Note: the PDK is modified. The flow below ran on ASAP7 with modified .lib files, in which the cells' delays, pin capacitances and power were randomly rescaled. The results are therefore not those of the original ASAP7. The other PDK files (.lef, .gds, wire RC) are unchanged.

===== config.mk =====
export PLATFORM = asap7
export DESIGN_NAME = key_step_gen
export DESIGN_NICKNAME = d
export VERILOG_FILES = /design/src/rtl/key_step_gen.sv
export SDC_FILE = /design/constraint.sdc
export NUM_CORES = 1
export LEC_CHECK = 0
export BUFFER_PORTS_ARGS = -buffer_cell BUFx4_ASAP7_75t_R
export CORE_UTILIZATION = 30
export CORNER = TC
export CTS_BUF_LIST = BUFx16f_ASAP7_75t_R
export DETAILED_ROUTE_END_ITERATION = 7
export HOLD_SLACK_MARGIN = 15.0
export SLEW_MARGIN = 25
export SYNTH_ARGS = -nofsm -noshare
export SYNTH_HDL_FRONTEND = slang
export SYNTH_SLANG_ARGS = --single-unit
export TC_NLDM_LIB_FILES = /design/modified/asap7sc7p5t_AO_RVT_TT_nldm_211120.lib /design/modified/asap7sc7p5t_INVBUF_RVT_TT_nldm_220122.lib /design/modified/asap7sc7p5t_OA_RVT_TT_nldm_211120.lib /design/modified/asap7sc7p5t_SIMPLE_RVT_TT_nldm_211120.lib /design/modified/asap7sc7p5t_SEQ_RVT_TT_nldm_220123.lib

===== constraint.sdc =====
# times in ps, capacitances in fF
create_clock -name clk -period 490 [get_ports clk]
set_clock_uncertainty 10 [all_clocks]
set_input_delay 98 -clock clk [delete_from_list [all_inputs] [get_ports clk]]
set_output_delay 98 -clock clk [all_outputs]
set_load 10 [all_outputs]

===== src/rtl/key_step_gen.sv =====
// Button conditioner for the LFSR demo: 2-flop sync, debounce FSM, one-cycle step pulses, step counter.
// Define AUTO_REPEAT_EN to add hold-to-repeat steps (REPEAT_DELAY, then every REPEAT_PERIOD).
module key_step_gen #(
    parameter int DEBOUNCE_CYCLES = 16,
    parameter int REPEAT_DELAY    = 64,
    parameter int REPEAT_PERIOD   = 16,
    parameter int CNT_W           = 16
) (
    input  logic       clk,
    input  logic       rst,
    input  logic       btn_raw,
    output logic       step,
    output logic       btn_level,
    output logic [7:0] step_count
);

    typedef enum logic [1:0] {IDLE, PRESS_DB, HELD, REL_DB} state_t;

    localparam logic [CNT_W-1:0] DB_LAST = CNT_W'(DEBOUNCE_CYCLES);
    localparam logic [CNT_W-1:0] ONE     = CNT_W'(1);

    // Elaboration-time sanity check of the configuration.
    if (DEBOUNCE_CYCLES < 1 || DEBOUNCE_CYCLES >= (2 ** CNT_W) ||
        REPEAT_DELAY < 2 || REPEAT_PERIOD < 2 ||
        REPEAT_DELAY >= (2 ** CNT_W) || REPEAT_PERIOD >= (2 ** CNT_W)) begin : g_bad_cfg
        $error("key_step_gen: illegal parameter combination");
    end

    state_t           state, state_nx;
    logic             s1, btn_s;
    logic [CNT_W-1:0] cnt, cnt_nx;
    logic             step_nx, level_nx;
    logic             rpt_fire;

    always_ff @(posedge clk) begin
        if (rst) begin
            s1    <= 1'b0;
            btn_s <= 1'b0;
        end else begin
            s1    <= btn_raw;
            btn_s <= s1;
        end
    end

`ifdef AUTO_REPEAT_EN
    // rpt_phase=0 waits out the initial delay, rpt_phase=1 paces the steady repeats.
    logic [CNT_W-1:0] rpt_cnt;
    logic             rpt_phase;
    logic [CNT_W-1:0] rpt_target;

    assign rpt_target = rpt_phase ? CNT_W'(REPEAT_PERIOD) : CNT_W'(REPEAT_DELAY);
    assign rpt_fire   = (state == HELD) && btn_s && (rpt_cnt == rpt_target);

    always_ff @(posedge clk) begin
        if (rst || state_nx == IDLE) begin
            rpt_cnt   <= '0;
            rpt_phase <= 1'b0;
        end else if (state == PRESS_DB && state_nx == HELD) begin
            rpt_cnt   <= ONE;
            rpt_phase <= 1'b0;
        end else if (state == HELD && state_nx == HELD) begin
            if (rpt_fire) begin
                rpt_cnt   <= ONE;
                rpt_phase <= 1'b1;
            end else begin
                rpt_cnt <= rpt_cnt + ONE;
            end
        end
    end
`else
    assign rpt_fire = 1'b0;
`endif

    always_comb begin
        state_nx = state;
        cnt_nx   = cnt;
        step_nx  = 1'b0;
        level_nx = btn_level;
        case (state)
            IDLE: begin
                level_nx = 1'b0;
                if (btn_s) begin
                    state_nx = PRESS_DB;
                    cnt_nx   = ONE;
                end
            end
            PRESS_DB: begin
                level_nx = 1'b0;
                if (!btn_s) begin
                    state_nx = IDLE;
                    cnt_nx   = '0;
                end else if (cnt == DB_LAST) begin
                    state_nx = HELD;
                    cnt_nx   = '0;
                    step_nx  = 1'b1;
                    level_nx = 1'b1;
                end else begin
                    cnt_nx = cnt + ONE;
                end
            end
            HELD: begin
                level_nx = 1'b1;
                if (!btn_s) begin
                    state_nx = REL_DB;
                    cnt_nx   = ONE;
                end else if (rpt_fire) begin
                    step_nx = 1'b1;
                end
            end
            REL_DB: begin
                level_nx = 1'b1;
                if (btn_s) begin
                    // Release glitch: back to HELD without a fresh step.
                    state_nx = HELD;
                    cnt_nx   = '0;
                end else if (cnt == DB_LAST) begin
                    state_nx = IDLE;
                    cnt_nx   = '0;
                    level_nx = 1'b0;
                end else begin
                    cnt_nx = cnt + ONE;
                end
            end
            default: begin
                state_nx = IDLE;
                cnt_nx   = '0;
                level_nx = 1'b0;
            end
        endcase
    end

    always_ff @(posedge clk) begin
        if (rst) begin
            state      <= IDLE;
            cnt        <= '0;
            step       <= 1'b0;
            btn_level  <= 1'b0;
            step_count <= '0;
        end else begin
            state     <= state_nx;
            cnt       <= cnt_nx;
            step      <= step_nx;
            btn_level <= level_nx;
            if (step_nx)
                step_count <= step_count + 8'd1;
        end
    end

endmodule

===== asap7_excerpts/config.mk =====
# From asap7/config.mk (excerpt)
# The design's config.mk overrides what is set with ?=.
export DONT_USE_CELLS          = *x1p*_ASAP7* *xp*_ASAP7*
export DONT_USE_CELLS          += SDF* ICG*
export IO_PLACER_H             ?= M4
export IO_PLACER_V             ?= M5
export MIN_ROUTING_LAYER       ?= M2
export MIN_CLK_ROUTING_LAYER   ?= M4
export MAX_ROUTING_LAYER       ?= M7

===== asap7_excerpts/tech.lef =====
# From asap7/lef/asap7_tech_1x_201209.lef (excerpt)
LAYER M2
  TYPE ROUTING ;
  DIRECTION HORIZONTAL ;
  WIDTH 0.018 ;
  PITCH 0.045 0.036 ;
END M2
LAYER M3
  TYPE ROUTING ;
  DIRECTION VERTICAL ;
  PITCH 0.036 ;
  WIDTH 0.018 ;
END M3
LAYER M4
  TYPE ROUTING ;
  DIRECTION HORIZONTAL ;
  PITCH 0.048 ;
  WIDTH 0.024 ;
END M4
LAYER M5
  TYPE ROUTING ;
  DIRECTION VERTICAL ;
  PITCH 0.048 ;
  WIDTH 0.024 ;
END M5
LAYER M6
  TYPE ROUTING ;
  DIRECTION HORIZONTAL ;
  PITCH 0.064 ;
  WIDTH 0.032 ;
END M6
LAYER M7
  TYPE ROUTING ;
  DIRECTION VERTICAL ;
  PITCH 0.064 ;
  WIDTH 0.032 ;
  TYPE ROUTING ;
  DIRECTION VERTICAL ;
END M7
# From asap7/lef/asap7sc7p5t_28_R_1x_220121a.lef (excerpt)
SITE asap7sc7p5t
  CLASS CORE ;
  SIZE 0.054 BY 0.270 ;
END asap7sc7p5t

===== asap7_excerpts/setRC.tcl =====
# From asap7/setRC.tcl (excerpt)
# kohm/um and fF/um, for estimates until the routed wires are extracted.
set_layer_rc -layer M2 -resistance 4.62311E-02 -capacitance 1.84542E-01
set_layer_rc -layer M3 -resistance 3.63251E-02 -capacitance 1.53955E-01
set_layer_rc -layer M4 -resistance 2.03083E-02 -capacitance 1.89434E-01
set_layer_rc -layer M5 -resistance 1.93005E-02 -capacitance 1.71593E-01
set_layer_rc -layer M6 -resistance 1.18619E-02 -capacitance 1.76146E-01
set_layer_rc -layer M7 -resistance 1.25311E-02 -capacitance 1.47030E-01
set_wire_rc -signal -resistance 3.23151E-02 -capacitance 1.73323E-01
set_wire_rc -clock -resistance 5.13971E-02 -capacitance 1.44549E-01

===== asap7_excerpts/modified/cells.lib =====
/* modified .lib: these are not the original PDK's values */
/* An excerpt, not the whole library; the values are the modified ones that the flow read. It holds,
   for a selection of cell families, the type with the most instances after synthesis of the first
   run. It also covers part of the worst setup path after synthesis of the first run. Delay tables
   are given for some arcs of that path, cut to the rows and columns near its slews and loads. Where
   several tables fit an arc's edges, the slowest sets its delay; tables that set no delay on this
   path are left out. The other tables are samples, cut to their first index points. All files have
   the units and conditions of the first. Other cells, attributes and tables are omitted. */
/* /design/modified/asap7sc7p5t_AO_RVT_TT_nldm_211120.lib (modified) */
library (asap7sc7p5t_AO_RVT_TT_nldm_211120) {
  delay_model : table_lookup;
  capacitive_load_unit (1,ff);
  leakage_power_unit : "1pW";
  time_unit : "1ps";
  voltage_unit : "1V";
  nom_voltage : 0.7;
  lu_table_template (delay_template_7x7_x1) {
    variable_1 : input_net_transition;
    variable_2 : total_output_net_capacitance;
  }
  cell (AO211x2_ASAP7_75t_R) {
    area : 0.23328;
    pin (Y) {
      direction : output;
      function : "(A1 * A2) + (B) + (C)";
      timing () {
        related_pin : "A2";
        timing_sense : positive_unate;
        timing_type : combinational;
        cell_fall (delay_template_7x7_x1) {
          index_1 ("40, 80");
          index_2 ("5.76, 11.52");
          values ( \
            "41.821, 52.3713", \
            "47.5148, 58.2012" \
          );
        }
      }
    }
    pin (A1) {
      direction : input;
      capacitance : 0.741815;
      rise_capacitance : 0.729574;
      fall_capacitance : 0.741815;
    }
    pin (A2) {
      direction : input;
      capacitance : 0.69896;
      rise_capacitance : 0.69273;
      fall_capacitance : 0.69896;
    }
    pin (B) {
      direction : input;
      capacitance : 0.67251;
      rise_capacitance : 0.661278;
      fall_capacitance : 0.67251;
    }
    pin (C) {
      direction : input;
      capacitance : 0.705093;
      rise_capacitance : 0.705093;
      fall_capacitance : 0.703598;
    }
  }
  cell (AOI21x1_ASAP7_75t_R) {
    area : 0.11664;
    leakage_power () {
      value : 161.238;
    }
    pin (Y) {
      direction : output;
      function : "(!A1 * !B) + (!A2 * !B)";
    }
    pin (A1) {
      direction : input;
      capacitance : 0.912266;
      rise_capacitance : 0.901041;
      fall_capacitance : 0.912266;
    }
    pin (A2) {
      direction : input;
      capacitance : 0.789897;
      rise_capacitance : 0.789897;
      fall_capacitance : 0.789221;
    }
    pin (B) {
      direction : input;
      capacitance : 0.930183;
      rise_capacitance : 0.930183;
      fall_capacitance : 0.928568;
    }
  }
}
/* /design/modified/asap7sc7p5t_INVBUF_RVT_TT_nldm_220122.lib (modified) */
library (asap7sc7p5t_INVBUF_RVT_TT_nldm_211120) {
  lu_table_template (delay_template_7x7_x1) {
    variable_1 : input_net_transition;
    variable_2 : total_output_net_capacitance;
  }
  cell (BUFx2_ASAP7_75t_R) {
    area : 0.0729;
    leakage_power () {
      value : 105.048;
    }
    pin (Y) {
      direction : output;
      function : "A";
      timing () {
        related_pin : "A";
        timing_sense : positive_unate;
        timing_type : combinational;
        cell_rise (delay_template_7x7_x1) {
          index_1 ("5, 10, 20");
          index_2 ("1.44, 2.88");
          values ( \
            "11.9974, 14.3463", \
            "13.2567, 15.5563", \
            "15.5454, 17.8605" \
          );
        }
      }
    }
    pin (A) {
      direction : input;
      capacitance : 0.550307;
      rise_capacitance : 0.550307;
      fall_capacitance : 0.550257;
    }
  }
  cell (INVx1_ASAP7_75t_R) {
    area : 0.04374;
    leakage_power () {
      value : 54.2283;
    }
    pin (Y) {
      direction : output;
      function : "!A";
      timing () {
        related_pin : "A";
        timing_sense : negative_unate;
        timing_type : combinational;
        cell_rise (delay_template_7x7_x1) {
          index_1 ("5, 10, 20");
          index_2 ("0.72, 1.44");
          values ( \
            "5.11129, 7.28253", \
            "6.43753, 8.59577", \
            "8.57897, 11.2988" \
          );
        }
      }
    }
    pin (A) {
      direction : input;
      capacitance : 0.607529;
      rise_capacitance : 0.607529;
      fall_capacitance : 0.607254;
    }
  }
}
/* /design/modified/asap7sc7p5t_OA_RVT_TT_nldm_211120.lib (modified) */
library (asap7sc7p5t_OA_RVT_TT_nldm_211120) {
  lu_table_template (delay_template_7x7_x1) {
    variable_1 : input_net_transition;
    variable_2 : total_output_net_capacitance;
  }
  cell (OA211x2_ASAP7_75t_R) {
    area : 0.11664;
    leakage_power () {
      value : 137.848;
    }
    pin (Y) {
      direction : output;
      function : "(A1 * B * C) + (A2 * B * C)";
      timing () {
        related_pin : "A1";
        timing_sense : positive_unate;
        timing_type : combinational;
        cell_rise (delay_template_7x7_x1) {
          index_1 ("5, 10");
          index_2 ("1.44, 2.88, 5.76");
          values ( \
            "18.7554, 21.7403, 26.7237", \
            "19.76, 22.7485, 27.7261" \
          );
        }
      }
    }
    pin (A1) {
      direction : input;
      capacitance : 0.405116;
      rise_capacitance : 0.400992;
      fall_capacitance : 0.405116;
    }
    pin (A2) {
      direction : input;
      capacitance : 0.429034;
      rise_capacitance : 0.42882;
      fall_capacitance : 0.429034;
    }
    pin (B) {
      direction : input;
      capacitance : 0.326864;
      rise_capacitance : 0.326864;
      fall_capacitance : 0.321666;
    }
    pin (C) {
      direction : input;
      capacitance : 0.335697;
      rise_capacitance : 0.335697;
      fall_capacitance : 0.32856;
    }
  }
}
/* /design/modified/asap7sc7p5t_SIMPLE_RVT_TT_nldm_211120.lib (modified) */
library (asap7sc7p5t_SIMPLE_RVT_TT_nldm_211120) {
  lu_table_template (delay_template_7x7_x1) {
    variable_1 : input_net_transition;
    variable_2 : total_output_net_capacitance;
  }
  power_lut_template (power_template_7x7_x1) {
    variable_1 : input_transition_time;
    variable_2 : total_output_net_capacitance;
  }
  cell (AND2x2_ASAP7_75t_R) {
    area : 0.08748;
    pin (Y) {
      direction : output;
      function : "(A * B)";
      timing () {
        related_pin : "B";
        timing_sense : positive_unate;
        timing_type : combinational;
        cell_rise (delay_template_7x7_x1) {
          index_1 ("10, 20");
          index_2 ("1.44, 2.88");
          values ( \
            "15.1502, 17.7461", \
            "17.3449, 19.9216" \
          );
        }
      }
    }
    pin (A) {
      direction : input;
      capacitance : 0.478493;
      rise_capacitance : 0.478493;
      fall_capacitance : 0.465402;
    }
    pin (B) {
      direction : input;
      capacitance : 0.521059;
      rise_capacitance : 0.520765;
      fall_capacitance : 0.521059;
    }
  }
  cell (AND3x1_ASAP7_75t_R) {
    area : 0.08748;
    leakage_power () {
      value : 89.6764;
    }
    pin (Y) {
      direction : output;
      function : "(A * B * C)";
      internal_power () {
        related_pin : "C";
        rise_power (power_template_7x7_x1) {
          index_1 ("5, 10");
          index_2 ("0.72, 1.44, 2.88");
          values ( \
            "0.0749968, 0.0782683, 0.0817846", \
            "0.0725306, 0.0756522, 0.0791895" \
          );
        }
      }
    }
    pin (A) {
      direction : input;
      capacitance : 0.583857;
      rise_capacitance : 0.583211;
      fall_capacitance : 0.583857;
    }
    pin (B) {
      direction : input;
      capacitance : 0.547485;
      rise_capacitance : 0.547485;
      fall_capacitance : 0.53569;
    }
    pin (C) {
      direction : input;
      capacitance : 0.546767;
      rise_capacitance : 0.546767;
      fall_capacitance : 0.533884;
    }
  }
  cell (NAND2x1_ASAP7_75t_R) {
    area : 0.08748;
    leakage_power () {
      value : 73.9008;
    }
    pin (Y) {
      direction : output;
      function : "(!A) + (!B)";
      timing () {
        related_pin : "A";
        timing_sense : negative_unate;
        timing_type : combinational;
        cell_rise (delay_template_7x7_x1) {
          index_1 ("5, 10");
          index_2 ("0.72, 1.44, 2.88");
          values ( \
            "10.6884, 13.7415, 19.6965", \
            "12.4553, 15.6086, 21.5437" \
          );
        }
      }
    }
    pin (A) {
      direction : input;
      capacitance : 1.12881;
      rise_capacitance : 1.12881;
      fall_capacitance : 1.08753;
    }
    pin (B) {
      direction : input;
      capacitance : 1.12898;
      rise_capacitance : 1.12728;
      fall_capacitance : 1.12898;
    }
  }
  cell (NOR2x1_ASAP7_75t_R) {
    area : 0.08748;
    leakage_power () {
      value : 98.4754;
    }
    pin (Y) {
      direction : output;
      function : "(!A * !B)";
      timing () {
        related_pin : "A";
        timing_sense : negative_unate;
        timing_type : combinational;
        cell_rise (delay_template_7x7_x1) {
          index_1 ("5, 10");
          index_2 ("0.72, 1.44, 2.88");
          values ( \
            "6.36236, 8.28569, 12.0747", \
            "7.39311, 9.33163, 13.1403" \
          );
        }
      }
    }
    pin (A) {
      direction : input;
      capacitance : 0.921251;
      rise_capacitance : 0.886644;
      fall_capacitance : 0.921251;
    }
    pin (B) {
      direction : input;
      capacitance : 0.935806;
      rise_capacitance : 0.935806;
      fall_capacitance : 0.933533;
    }
  }
  cell (OR3x1_ASAP7_75t_R) {
    area : 0.08748;
    leakage_power () {
      value : 87.92;
    }
    pin (Y) {
      direction : output;
      function : "(A) + (B) + (C)";
    }
    pin (A) {
      direction : input;
      capacitance : 0.561934;
      rise_capacitance : 0.561934;
      fall_capacitance : 0.559941;
    }
    pin (B) {
      direction : input;
      capacitance : 0.525409;
      rise_capacitance : 0.514656;
      fall_capacitance : 0.525409;
    }
    pin (C) {
      direction : input;
      capacitance : 0.525681;
      rise_capacitance : 0.513924;
      fall_capacitance : 0.525681;
    }
  }
  cell (OR4x2_ASAP7_75t_R) {
    area : 0.11664;
    pin (Y) {
      direction : output;
      function : "(A) + (B) + (C) + (D)";
      timing () {
        related_pin : "D";
        timing_sense : positive_unate;
        timing_type : combinational;
        cell_fall (delay_template_7x7_x1) {
          index_1 ("20, 40, 80");
          index_2 ("1.44, 2.88, 5.76");
          values ( \
            "36.7431, 40.3167, 45.9588", \
            "39.2986, 42.8815, 48.5048", \
            "43.5482, 47.1989, 52.9182" \
          );
        }
      }
    }
    pin (A) {
      direction : input;
      capacitance : 0.564539;
      rise_capacitance : 0.564539;
      fall_capacitance : 0.563575;
    }
    pin (B) {
      direction : input;
      capacitance : 0.523998;
      rise_capacitance : 0.512865;
      fall_capacitance : 0.523998;
    }
    pin (C) {
      direction : input;
      capacitance : 0.520908;
      rise_capacitance : 0.510098;
      fall_capacitance : 0.520908;
    }
    pin (D) {
      direction : input;
      capacitance : 0.537451;
      rise_capacitance : 0.525763;
      fall_capacitance : 0.537451;
    }
  }
  cell (XNOR2x1_ASAP7_75t_R) {
    area : 0.17496;
    pin (Y) {
      direction : output;
      function : "(A * B) + (!A * !B)";
      timing () {
        related_pin : "B";
        timing_sense : positive_unate;
        timing_type : combinational;
        when : "A";
        cell_fall (delay_template_7x7_x1) {
          index_1 ("20, 40");
          index_2 ("1.44, 2.88, 5.76, 11.52");
          values ( \
            "30.6471, 36.0722, 46.3718, 66.4896", \
            "37.7774, 43.3139, 53.6111, 73.7876" \
          );
        }
      }
    }
    pin (A) {
      direction : input;
      capacitance : 1.21565;
      rise_capacitance : 1.18909;
      fall_capacitance : 1.21565;
    }
    pin (B) {
      direction : input;
      capacitance : 1.21308;
      rise_capacitance : 1.20435;
      fall_capacitance : 1.21308;
    }
  }
  cell (XNOR2x2_ASAP7_75t_R) {
    area : 0.16038;
    leakage_power () {
      value : 177.403;
    }
    pin (Y) {
      direction : output;
      function : "(A * B) + (!A * !B)";
      internal_power () {
        related_pin : "B";
        when : "!A";
        rise_power (power_template_7x7_x1) {
          index_1 ("5, 10, 20");
          index_2 ("1.44, 2.88, 5.76");
          values ( \
            "0.430928, 0.437826, 0.444603", \
            "0.427444, 0.434056, 0.440585", \
            "0.422314, 0.428925, 0.435826" \
          );
        }
      }
    }
    pin (A) {
      direction : input;
      capacitance : 0.778124;
      rise_capacitance : 0.774714;
      fall_capacitance : 0.778124;
    }
    pin (B) {
      direction : input;
      capacitance : 0.752278;
      rise_capacitance : 0.752278;
      fall_capacitance : 0.668616;
    }
  }
  cell (XOR2x2_ASAP7_75t_R) {
    area : 0.16038;
    pin (Y) {
      direction : output;
      function : "(A * !B) + (!A * B)";
      timing () {
        related_pin : "B";
        timing_sense : negative_unate;
        timing_type : combinational;
        when : "A";
        cell_rise (delay_template_7x7_x1) {
          index_1 ("10, 20");
          index_2 ("1.44, 2.88, 5.76");
          values ( \
            "41.8154, 46.4399, 54.3576", \
            "46.0421, 50.666, 58.6072" \
          );
        }
      }
    }
    pin (A) {
      direction : input;
      capacitance : 0.73667;
      rise_capacitance : 0.671318;
      fall_capacitance : 0.73667;
    }
    pin (B) {
      direction : input;
      capacitance : 0.777625;
      rise_capacitance : 0.777625;
      fall_capacitance : 0.77147;
    }
  }
}
/* /design/modified/asap7sc7p5t_SEQ_RVT_TT_nldm_220123.lib (modified) */
library (asap7sc7p5t_SEQ_RVT_TT_nldm_220123) {
  lu_table_template (delay_template_7x7) {
    variable_1 : input_net_transition;
    variable_2 : total_output_net_capacitance;
  }
  power_lut_template (passive_power_template_7x1) {
    variable_1 : input_transition_time;
  }
  cell (DFFHQNx1_ASAP7_75t_R) {
    area : 0.2916;
    leakage_power () {
      value : 351.498;
    }
    pin (QN) {
      direction : output;
      function : "IQN";
      timing () {
        related_pin : "CLK";
        timing_sense : non_unate;
        timing_type : rising_edge;
        cell_fall (delay_template_7x7) {
          index_1 ("5, 10");
          index_2 ("1.44, 2.88, 5.76");
          values ( \
            "55.692, 64.8394, 78.5083", \
            "57.6032, 66.7514, 80.4208" \
          );
        }
      }
    }
    pin (CLK) {
      direction : input;
      capacitance : 0.474736;
      rise_capacitance : 0.474467;
      fall_capacitance : 0.474736;
      internal_power () {
        when : "(!D * !QN)";
        fall_power (passive_power_template_7x1) {
          index_1 ("5, 10");
          values ( \
            "0.614006, 0.610333" \
          );
        }
      }
    }
    pin (D) {
      direction : input;
      capacitance : 0.558822;
      rise_capacitance : 0.558822;
      fall_capacitance : 0.555706;
    }
    ff (IQN,IQNN) {
      clocked_on : "CLK";
      next_state : "!D";
    }
  }
}

Results with the modified .lib:
# Yosys cells after proc, flatten, opt, wreduce, memory -nomap -nowiden

Index checks and enable logic that the tools add are counted.

Muxes and demuxes: 19
Eq/ne operators: 8
$add $sub $neg: 2
Reductions and logical operators: 3

Operator list:

| operator                | number |
|---|---|
| $mux W16                | 5 |
| $pmux W16 S4            | 1 |
| $add A16 B1 Y16 const B | 1 |
| $eq A16 B5 Y1 const B   | 1 |
| $mux W2                 | 6 |
| $add A8 B1 Y8 const B   | 1 |
| $pmux W2 S4             | 1 |
| $ne A3 B3 Y1 const B    | 2 |
| $mux W1                 | 5 |
| $eq A2 B2 Y1 const B    | 2 |
| $ne A2 B2 Y1 const B    | 2 |
| $pmux W1 S4             | 1 |
| $reduce_and A4 Y1       | 1 |
| $eq A2 B1 Y1 const B    | 1 |
| $logic_not A2 Y1        | 1 |
| $reduce_and A2 Y1       | 1 |

Register bits after elaboration: 30
Bits of input ports: 3

# Longest topological paths before layout

Gate-level depths: netlist of the first run.

Depth after elaboration: 4
Mapped depth: 6
Depth with buffers taken out: 5

# Worst setup path after synthesis of the first run

Ideal clock, no wire load.

Kind: reg2reg
From: reg btn_s
To: reg cnt[10]
Data required time: 465.9 ps
Data arrival time: 247.2 ps
Setup time: 14.1 ps
Setup slack: 218.7 ps
Path buffers: 0
Clock period less this slack: 271.3 ps
Stages on the path, launching flop included: 6
Cell sequence: DFFHQNx1 > XNOR2x1 > AO211x2 > OR4x2 > XOR2x2 > AND2x2

Word-level cells in the longest chain between the ends: 2

Ends and longest elaborated chain:

| what                                              | RTL line | RTL |
|---|---|---|
| from (decl)                                       | 30       | `logic s1, btn_s;` |
| from (signal assigned)                            | 38       | `btn_s <= 1'b0;` |
| from (signal assigned)                            | 41       | `btn_s <= s1;` |
| $mux W16, or another cell as far along            | 112      | `if (btn_s) begin` |
| $pmux W16 S4 or $reduce_and A2 Y1 (tied branches) | n/a      |  |
| to (signal assigned)                              | 141      | `cnt <= cnt_nx;` |
| to (decl)                                         | 31       | `logic [CNT_W-1:0] cnt, cnt_nx;` |

Several ways; a longest one is shown, not always the timed one.
A chain may end at the register's enable or synchronous reset.

# Worst setup path in the final report of the first run

Same ends and word-level chain as after synthesis.

# The excerpt's cells in the synthesized netlist of the first run

Instances and area:

| library cell     | number | area of all instances (µm²) |
|---|---|---|
| DFFHQNx1         | 30     | 8.748 |
| INVx1            | 15     | 0.656 |
| AND3x1           | 13     | 1.137 |
| AND2x2           | 12     | 1.050 |
| NAND2x1          | 10     | 0.875 |
| XNOR2x2          | 7      | 1.123 |
| BUFx2            | 6      | 0.437 |
| OR3x1            | 5      | 0.437 |
| OA211x2          | 4      | 0.467 |
| NOR2x1           | 4      | 0.350 |
| AOI21x1          | 3      | 0.350 |
| XOR2x2           | 2      | 0.321 |
| AO211x2          | 1      | 0.233 |
| XNOR2x1          | 1      | 0.175 |
| OR4x2            | 1      | 0.117 |
| other types (11) | 28     | 3.149 |
| total            | 142    | 19.625 |

# Worst setup path after synthesis of the first run, arc by arc

Ideal clock, no wire load.

Kind: reg2reg
Clock arrival at the launching flip-flop: 0.0 ps

Arcs:

| library cell | timing arc | edges        | input slew (ps) | load capacitance (fF) | arc delay (ps) | arrival at the output (ps) |
|---|---|---|---|---|---|---|
| DFFHQNx1     | CLK -> QN  | rise -> fall | 0.0             | 2.91                  | 63.1           | 63.1 |
| XNOR2x1      | B -> Y     | fall -> fall | 38.7            | 4.57                  | 48.9           | 111.9 |
| AO211x2      | A2 -> Y    | fall -> fall | 45.5            | 6.03                  | 43.1           | 155.0 |
| OR4x2        | D -> Y     | fall -> fall | 27.3            | 1.56                  | 38.0           | 193.0 |
| XOR2x2       | B -> Y     | fall -> rise | 13.5            | 0.52                  | 40.3           | 233.3 |
| AND2x2       | B -> Y     | rise -> rise | 11.3            | 0.56                  | 13.8           | 247.2 |

Data arrival time: 247.2 ps
Data required time: 465.9 ps
Setup slack: 218.7 ps

Results with the modified .lib:
==> results of run 1 <==
## power by group
| part | internal (mW) | switching [mW] |
|---|---|---|
| Clock | 0.0428 | 0.0300 |
| Sequential | 0.0797 | 0.000518 |
| Combinational | 0.00120 | 0.00231 |
| Total | 0.124 | 0.0328 |
## how the worst max path moves through the flow
stage | from | end | cells past startpoint
5_1_grt | btn_s$_SDFF_PP0_ | cnt[10]$_SDFFE_PP0P_ | 5
2_1_floorplan | btn_s$_SDFF_PP0_ | cnt[10]$_SDFFE_PP0P_ | 5
6_report | btn_s$_SDFF_PP0_ | cnt[10]$_SDFFE_PP0P_ | 5
3_3_place_gp | btn_s$_SDFF_PP0_ | cnt[10]$_SDFFE_PP0P_ | 5
4_1_cts | btn_s$_SDFF_PP0_ | cnt[10]$_SDFFE_PP0P_ | 5
3_5_place_dp | btn_s$_SDFF_PP0_ | cnt[10]$_SDFFE_PP0P_ | 5
## Yosys cell counts (all sizes together)
cell type	number	area, sq um
OA21	2	0.2041
AND4	8	0.8165
AND3	13	1.137
AOI21	3	0.3499
OAI21	3	0.3499
NOR2	4	0.3499
OR5	2	0.2333
OA211	4	0.4666
DFFHQN	30	8.748
AND2	13	1.196
AND5	3	0.3499
XOR2	3	0.4957
INV	15	0.6561
AO21	2	0.1750
OR3	5	0.4374
AO211	1	0.2333
NOR3	2	0.3208
OR4	3	0.3208
OR2	2	0.1750
NAND2	10	0.8748
XNOR2	8	1.298
BUF	6	0.4374
## layout make-up
class / instances / area [sq um]
clock buffers: 5 / 1.604
clock inverters: 1 / 0.05832
fillers: 308 / 39.23
inverters: 15 / 0.6561
multi-input cells: 91 / 9.783
flip-flops and latches: 30 / 8.748
well taps: 58 / 1.691
repair buffers: 12 / 1.225
## kinds of logic after synthesis
group / count (synthesis) / share of synthesized area
DFF: 30 / 0.4458
and+or+nand+nor: 65 / 0.3165
buffers and inverters: 21 / 0.05572
xor gates and xnor gates: 11 / 0.09138
AOI/OAI and AO/OA: 15 / 0.09064
## per-layer routing
| metal | global-route usage | vias up | wire (um) |
|---|---|---|---|
| M7 | 0 | - | 0 |
| M6 | 0 | 0 | 0 |
| M5 | 0.007185 | 0 | 4 |
| M4 | 0.02068 | 7 | 22 |
| M3 | 0.07286 | 51 | 140 |
| M2 | 0.07918 | 638 | 119 |
| M1 | - | 501 | - |
## flip-flops by register name (all words and copies together) (netlist names)
register,cells
cnt,16
step_count,8
state,2
btn_level,1
btn_s,1
s1,1
step,1
## per-stage QoR
stage / cells / utilization / instance area (sq um) / hold slack [ps] / worst slack (ps)
after floorplan: 142 / - / 19.62 / 37.08 / 218.7
after global placement: 206 / 0.3508 / 22.10 / 40.22 / 211.1
after detailed placement: 206 / 0.3508 / 22.10 / 39.25 / 206.2
after CTS: 212 / 0.3772 / 23.77 / 38.78 / 206.2
after global routing: 212 / 0.3772 / 23.77 / 39.47 / 197.8
final: 212 / 0.3772 / 23.77 / 38.31 / 204.8
==> impl_metrics.csv, run 1 <==
group,metric,value,unit
finish,nNetsFinal,158,
clocking,cts_setup_buffers,0,
finish,layout_common_cells,"DFFHQNx1 (30), INVx1 (15), AND3x1 (13)",
clocking,numCtsBuffers,5,
critical_path,crit_required,493,ps
sta,max_slew.worst_pin.slew,69.71,ps
die,die_h,10.09,um
sta,rsz0062_at_grt,"no",
clocking,cts_root_buf,"BUFx16f",
finish,syn_to_final_growth,21.10,%
critical_path,reg2reg_from,"btn_s$_SDFF_PP0_",
synthesis,syn_nets,145,
sta,finalSetupViolations,0,
clocking,clkLatencyLatePin,27,ps
critical_path,r2r_end,"cnt[10]$_SDFFE_PP0P_",
detailed_routing,first_pass_iters,3,
detailed_routing,drtIter0Drc,16,
die,io_pins,13,
detailed_routing,drc,0,
critical_path,cp.arrival,288,ps
global_route,grtUsageTotal,0.03689,
synthesis,ys_types,26,
clocking,cts_buffer_depth,2,
critical_path,start_kind,"flip-flop",
placed_design,gp_congestion,0.4910,
sta,slew_violations,0,
synthesis,yosys_warnings,1,
sta,hold_violations,0,
hold_path,hp-class,"reg2reg",
die,rows,29,
critical_path,crit_family,"XOR/XNOR gates",
finish,layout_commonest_cell,"DFFHQNx1",
critical_path,slowest_stage,"DFFHQNx1",
clocking,htreeDepth,2,
global_route,grt_pass1_vias,1171,
detailed_routing,totalWireLength,286,um
synthesis,synthCells,142,
synthesis,synth_seq_cells,30,
critical_path,path_class,"reg2reg",
critical_path,reg2reg_setup_slack,205,ps
die,die-area,101.7,sq um
detailed_routing,vias_per_cell,5.646,
detailed_routing,wl_per_cell,1.349,um
global_route,grt_max_degree,15,
die,die_x,10.09,um
clocking,ctsHoldBuffers,0,
clocking,cts_tree,"done",
power,ir_worst_vdd,2.019,mV
detailed_routing,drtAntennaViolNets,0,
sta,min_period,285.2,ps
critical_path,cp-end-kind,"flip-flop",
finish,antenna_cells,0,
synthesis,synth_area,19.63,sq um
sta,relSlewSlack,0.7822,
clocking,cts_resized,0,
placed_design,port_buffers,12,
detailed_routing,vias,1197,
synthesis,ys_seq_area_frac,0.4458,
clocking,cts.sinks,30,
hold_path,min_path_cells,1,
critical_path,reg2reg_depth,5,
sta,max_clock_freq,3506,MHz
global_route,grt_first_pass_wirelength,483,um
status,outcome,"completed",
global_route,grt_overflow,0,
critical_path,critical_path.max_stage_delay,67,ps
hold_path,hold_end,"btn_s$_SDFF_PP0_",
placed_design,dp_hpwl,217.8,um
power,power.density,6586,mW/mm^2
clocking,path_clk_slew,6,ps
flow_run,drv_cap,0,
synthesis,syn_area_per_cell,0.1382,sq um
critical_path,worstPathCellList,"XNOR2x1 > AO211x2 > OR4x2 > XOR2x2 > AND2x2",
power,total_power,156.5,uW
finish,drive_gt1_frac,0.3247,
hold_path,holdCritStartpoint,"s1$_SDFF_PP0_",
die,start_util,0.3115,
critical_path,critPathMaxFanout,10,
sta,fin_crit_sh,0.5820,
power,p_leak,24.37,nW
sta,tns,0,ps
die,core-area,63.00,sq um
critical_path,path_buf_inv,0,
Note: power is estimated with default switching activity, not from simulation.
==> run 2, diff against run 1 <==
==> constraint.sdc (replaced) <==
# times in ps, capacitances in fF
create_clock -name clk -period 285 [get_ports clk]
set_clock_uncertainty 10 [all_clocks]
set_input_delay 57 -clock clk [delete_from_list [all_inputs] [get_ports clk]]
set_output_delay 57 -clock clk [all_outputs]
set_load 10 [all_outputs]
Results with the modified .lib:
==> run 2 against run 1 <==
Net effect: hold slack got worse by 6.5 ps; cell count rose by 2.4%; clock power rose by 73%; cell area rose by 1.8%; clock-buffer cell count did not move; via count fell by 0.17%; flip-flop and latch count did not move; core utilization rose by 0.69 points; non-clock buffer count rose by 5; sequential power rose by 72%; largest power group unchanged.
==> impl_metrics.csv, run 2 (synthesis gave the netlist of run 1 again) <==
group,metric,value,unit
sta,hold_violations,0,
clocking,cts_setup_buffers,0,
critical_path,cp.arrival,272,ps
clocking,cts_resized,0,
clocking,cts_buffer_depth,2,
sta,max_clock_freq,3724,MHz
critical_path,cp-end-kind,"flip-flop",
power,ir_worst_vdd,2.578,mV
finish,reg_top3,"cnt: 16 flops, step_count: 8 flops, state: 2 flops",
sta,finalSetupViolations,0,
sta,fin_crit_sh,0.9423,
detailed_routing,vias,1195,
global_route,grt_pass1_vias,1192,
placed_design,port_buffers,12,
finish,largest_register_ffs,16,
finish,max_flop_register,"cnt",
hold_path,hp-class,"in2reg",
finish,layout_commonest_cell,"DFFHQNx1",
detailed_routing,drc,0,
global_route,grt_max_degree,15,
clocking,clkLatencyLatePin,27,ps
sta,rsz0062_at_grt,"no",
clocking,ctsHoldBuffers,0,
die,io_pins,13,
clocking,numCtsBuffers,5,
die,die_h,10.09,um
flow_run,drv_cap,0,
placed_design,gp_congestion,0.4952,
critical_path,crit_required,288,ps
sta,min_period,268.6,ps
finish,drive_gt1_frac,0.3459,
placed_design,dp_hpwl,230.9,um
global_route,grt_overflow,0,
detailed_routing,drtAntennaViolNets,0,
die,die_x,10.09,um
die,die-area,101.7,sq um
power,total_power,270.2,uW
critical_path,critPathMaxFanout,10,
placed_design,placedCellCount,211,
die,start_util,0.3115,
sta,relSlewSlack,0.8256,
detailed_routing,wl_per_cell,1.382,um
global_route,grt_first_pass_wirelength,501,um
critical_path,start_kind,"flip-flop",
clocking,cts.sinks,30,
power,power.density,11160,mW/mm^2
sta,max_slew.worst_pin.slew,55.81,ps
detailed_routing,drtIter0Drc,19,
detailed_routing,totalWireLength,300,um
detailed_routing,vias_per_cell,5.507,
finish,fin_cells,217,
clocking,cts_tree,"done",
global_route,grtUsageTotal,0.03897,
die,core-area,63.00,sq um
clocking,htreeDepth,2,
finish,nNetsFinal,163,
finish,syn_to_final_growth,23.33,%
sta,tns,0,ps
sta,slew_violations,0,
finish,n_fill_cell,312,
clocking,cts_root_buf,"BUFx16f",
finish,antenna_cells,0,
die,rows,29,
status,outcome,"completed",
detailed_routing,first_pass_iters,2,
critical_path,path_class,"reg2reg",
power,p_leak,25.10,nW
clocking,path_clk_slew,6,ps
finish,layout_common_cells,"DFFHQNx1 (30), INVx1 (15), AND3x1 (13)",
run 2: final cells by class:
| cell class | count | area [sq um] | area share |
|---|---|---|---|
| clock buffers | 5 | 1.604 | 0.06627 |
| clock inverters | 1 | 0.05832 | 0.002410 |
| inverters | 15 | 0.6561 | 0.02711 |
| multi-input cells | 91 | 9.783 | 0.4042 |
| flip-flops and latches | 30 | 8.748 | 0.3614 |
| well taps | 58 | 1.691 | 0.06988 |
| repair buffers | 17 | 1.662 | 0.06867 |
run 2: final timing paths:
kind | startpoint | end | slack (ps) | cells past startpoint
min | rst | step_count[3]$_SDFFE_PP0P_ | 32 | 2
max | btn_s$_SDFF_PP0_ | cnt[10]$_SDFFE_PP0P_ | 16 | 5
max reg2reg | btn_s$_SDFF_PP0_ | cnt[10]$_SDFFE_PP0P_ | 16 | 5
min reg2reg | s1$_SDFF_PP0_ | btn_s$_SDFF_PP0_ | 39 | 1
run 2: power by group:
part	internal (mW)	switching, mW
Sequential	0.137	0.000652
Clock	0.0736	0.0521
Combinational	0.00239	0.00431
Total	0.213	0.0571
run 2: worst max-delay path, cell delays in order (launching register included):
cell	delay (ps)
DFFHQNx1	67
XNOR2x1	39
AO211x2	42
OR4x2	40
XOR2x2	41
AND2x2	14
run 2: metal layers:
metal | wire, um | track usage | vias to the layer above
M5 | 6 | 0.01099 | 0
M7 | 0 | 0 | -
M2 | 120 | 0.07814 | 627
M3 | 155 | 0.08193 | 45
M1 | - | - | 513
M4 | 18 | 0.01825 | 10
M6 | 0 | 0 | 0
run 2: per-stage QoR:
stage / hold slack, ps / cell area [sq um] / utilization / setup WS, ps
finish: 31.77 / 24.20 / 0.3842 / 16.44
global route: 31.14 / 24.20 / 0.3842 / 8.534
CTS: 31.12 / 24.20 / 0.3842 / 16.15
detailed placement: 39.52 / 22.54 / 0.3578 / 16.49
global placement: 40.31 / 22.54 / 0.3578 / 21.97
floorplan: 37.08 / 19.62 / - / 13.70
==> run 3, diff against run 2 <==
==> constraint.sdc (replaced) <==
# times in ps, capacitances in fF
create_clock -name clk -period 285 [get_ports clk]
set_clock_uncertainty 10 [all_clocks]
set_input_delay 14.25 -clock clk [delete_from_list [all_inputs] [get_ports clk]]
set_output_delay 14.25 -clock clk [all_outputs]
set_load 10 [all_outputs]
Results with the modified .lib:
==> run 3 against run 2 <==
Net effect: clock-buffer cell count unchanged; critical path depth did not move; flip-flop and latch count is the same; worst setup slack worse by 0.42 ps; hold slack got worse by 16 ps; register-to-register slack about the same; global-route usage increased by 0.064 points; fmax down 0.15%; highest routed layer unchanged.
==> impl_metrics.csv, run 3 (synthesis gave the netlist of run 1 again) <==
group,metric,value,unit
finish,nNetsFinal,169,
global_route,grt_pass1_vias,1223,
die,start_util,0.3115,
sta,max_slew.worst_pin.slew,56.01,ps
power,ir_worst_vdd,2.580,mV
detailed_routing,vias,1226,
critical_path,path_class,"reg2reg",
die,die_h,10.09,um
sta,tns,0,ps
sta,finalSetupViolations,0,
critical_path,start_kind,"flip-flop",
status,outcome,"completed",
power,switchingPower,57.47,uW
detailed_routing,drtAntennaViolNets,0,
global_route,grt_first_pass_wirelength,512,um
sta,slew_violations,0,
finish,drive_gt1_frac,0.3697,
clocking,htreeDepth,2,
power,power.density,11010,mW/mm^2
clocking,cts_tree,"done",
detailed_routing,vias_per_cell,5.498,
global_route,grtUsageTotal,0.03961,
finish,reg_top3,"cnt: 16 flops, step_count: 8 flops, state: 2 flops",
clocking,path_clk_slew,6,ps
power,clkPwrFrac,0.464,
detailed_routing,first_pass_iters,2,
clocking,cts_buffer_depth,2,
power,total_power,271.2,uW
power,p_leak,25.44,nW
die,die-area,101.7,sq um
placed_design,placed_area,22.54,sq um
clocking,cts_root_buf,"BUFx16f",
finish,layout_common_cells,"DFFHQNx1 (30), INVx1 (15), AND3x1 (13)",
die,rows,29,
detailed_routing,wl_per_cell,1.359,um
clocking,numCtsBuffers,5,
critical_path,cp.arrival,272,ps
finish,syn_to_final_growth,25.56,%
sta,postLayoutSetupSlackWorst,16.03,ps
sta,hold_violations,0,
flow_run,drv_cap,0,
global_route,grt_overflow,0,
detailed_routing,top_layer,"M5",
critical_path,cp-end-kind,"flip-flop",
detailed_routing,drt-m2-wl,121,um
detailed_routing,drc,0,
placed_design,port_buffers,12,
sta,min_period,269.0,ps
sta,rsz0062_at_grt,"no",
finish,layout_commonest_cell,"DFFHQNx1",
power,power.internal,213.7,uW
placed_design,gp_congestion,0.4952,
finish,antenna_cells,0,
critical_path,crit_required,288,ps
global_route,grt_max_degree,15,
detailed_routing,drtIter0Drc,11,
finish,fin_util,0.3911,
power,comb_power_share,0.028,
die,die_x,10.09,um
die,io_pins,13,
clocking,cts.sinks,30,
sta,max_clock_freq,3718,MHz
detailed_routing,dr_wl_m4,19,um
critical_path,critPathMaxFanout,10,
clocking,cts_resized,0,
placed_design,place_ws,16.49,ps
placed_design,dp_hpwl,230.9,um
detailed_routing,totalWireLength,303,um
finish,fin_area,24.64,sq um
finish,max_flop_register,"cnt",
power,p_sw_frac,0.2119,
detailed_routing,wl_m3,157,um
sta,fin_crit_sh,0.9438,
die,core-area,63.00,sq um
clocking,clkLatencyLatePin,27,ps
sta,relSlewSlack,0.8250,
hold_path,hp-class,"in2reg",
power,power.share.sequential,0.508,
finish,largest_register_ffs,16,
[run 3: cell count changes in the layout (fill, tap and decap cells not counted)]
cell	delta
BUFx2	+6
[run 3: what timing repair did]
action | CTS | global route
endpoints found under the setup margin | 0 | 0
hold endpoints to repair | 6 | 0
hold buffers | 6 | 0
setup buffers | 0 | 0
[run 3: per-stage QoR]
step	hold slack, ps	std cells
2_1_floorplan	4.672	142
3_3_place_gp	17.41	211
3_5_place_dp	16.92	211
4_1_cts	15.77	223
5_1_grt	15.02	223
6_report	15.92	223
[run 3: power by group through the flow]
stage / clock network, mW / logic, mW / registers (mW)
final: 0.126 / 0.00764 / 0.138
after global placement: 0 / 0.00667 / 0.140
after CTS: 0.128 / 0.00774 / 0.138
after floorplan: 0 / 0.00531 / 0.140
after global routing: 0.131 / 0.00816 / 0.138
after detailed placement: 0 / 0.00674 / 0.140
[run 3: critical path, cell delays in order, from the launching register on]
cell,delay (ps)
DFFHQNx1,67
XNOR2x1,39
AO211x2,42
OR4x2,40
XOR2x2,41
AND2x2,14
[run 3: path summary, 6_finish.rpt]
| kind | from | endpoint | slack, ps | depth (start not counted) |
|---|---|---|---|---|
| setup / recovery | btn_s$_SDFF_PP0_ | cnt[10]$_SDFFE_PP0P_ | 16 | 5 |
| setup reg to reg | btn_s$_SDFF_PP0_ | cnt[10]$_SDFFE_PP0P_ | 16 | 5 |
| hold / removal | btn_raw | s1$_SDFF_PP0_ | 16 | 4 |
| hold reg to reg | s1$_SDFF_PP0_ | btn_s$_SDFF_PP0_ | 50 | 2 |
[run 3: cell type report]
cell class              count  area (sq um)
repair buffers             23         2.100
flip-flops and latches     30         8.748
clock buffers               5         1.604
fillers                   313         38.36
well taps                  58         1.691
multi-input cells          91         9.783
clock inverters             1       0.05832
inverters                  15        0.6561
[run 3: routing by layer]
layer  track usage  vias up
M1               -      524
M2         0.08034      649
M3         0.08349       43
M4         0.01825       10
M5         0.01014        0
M6               0        0
M7               0        -
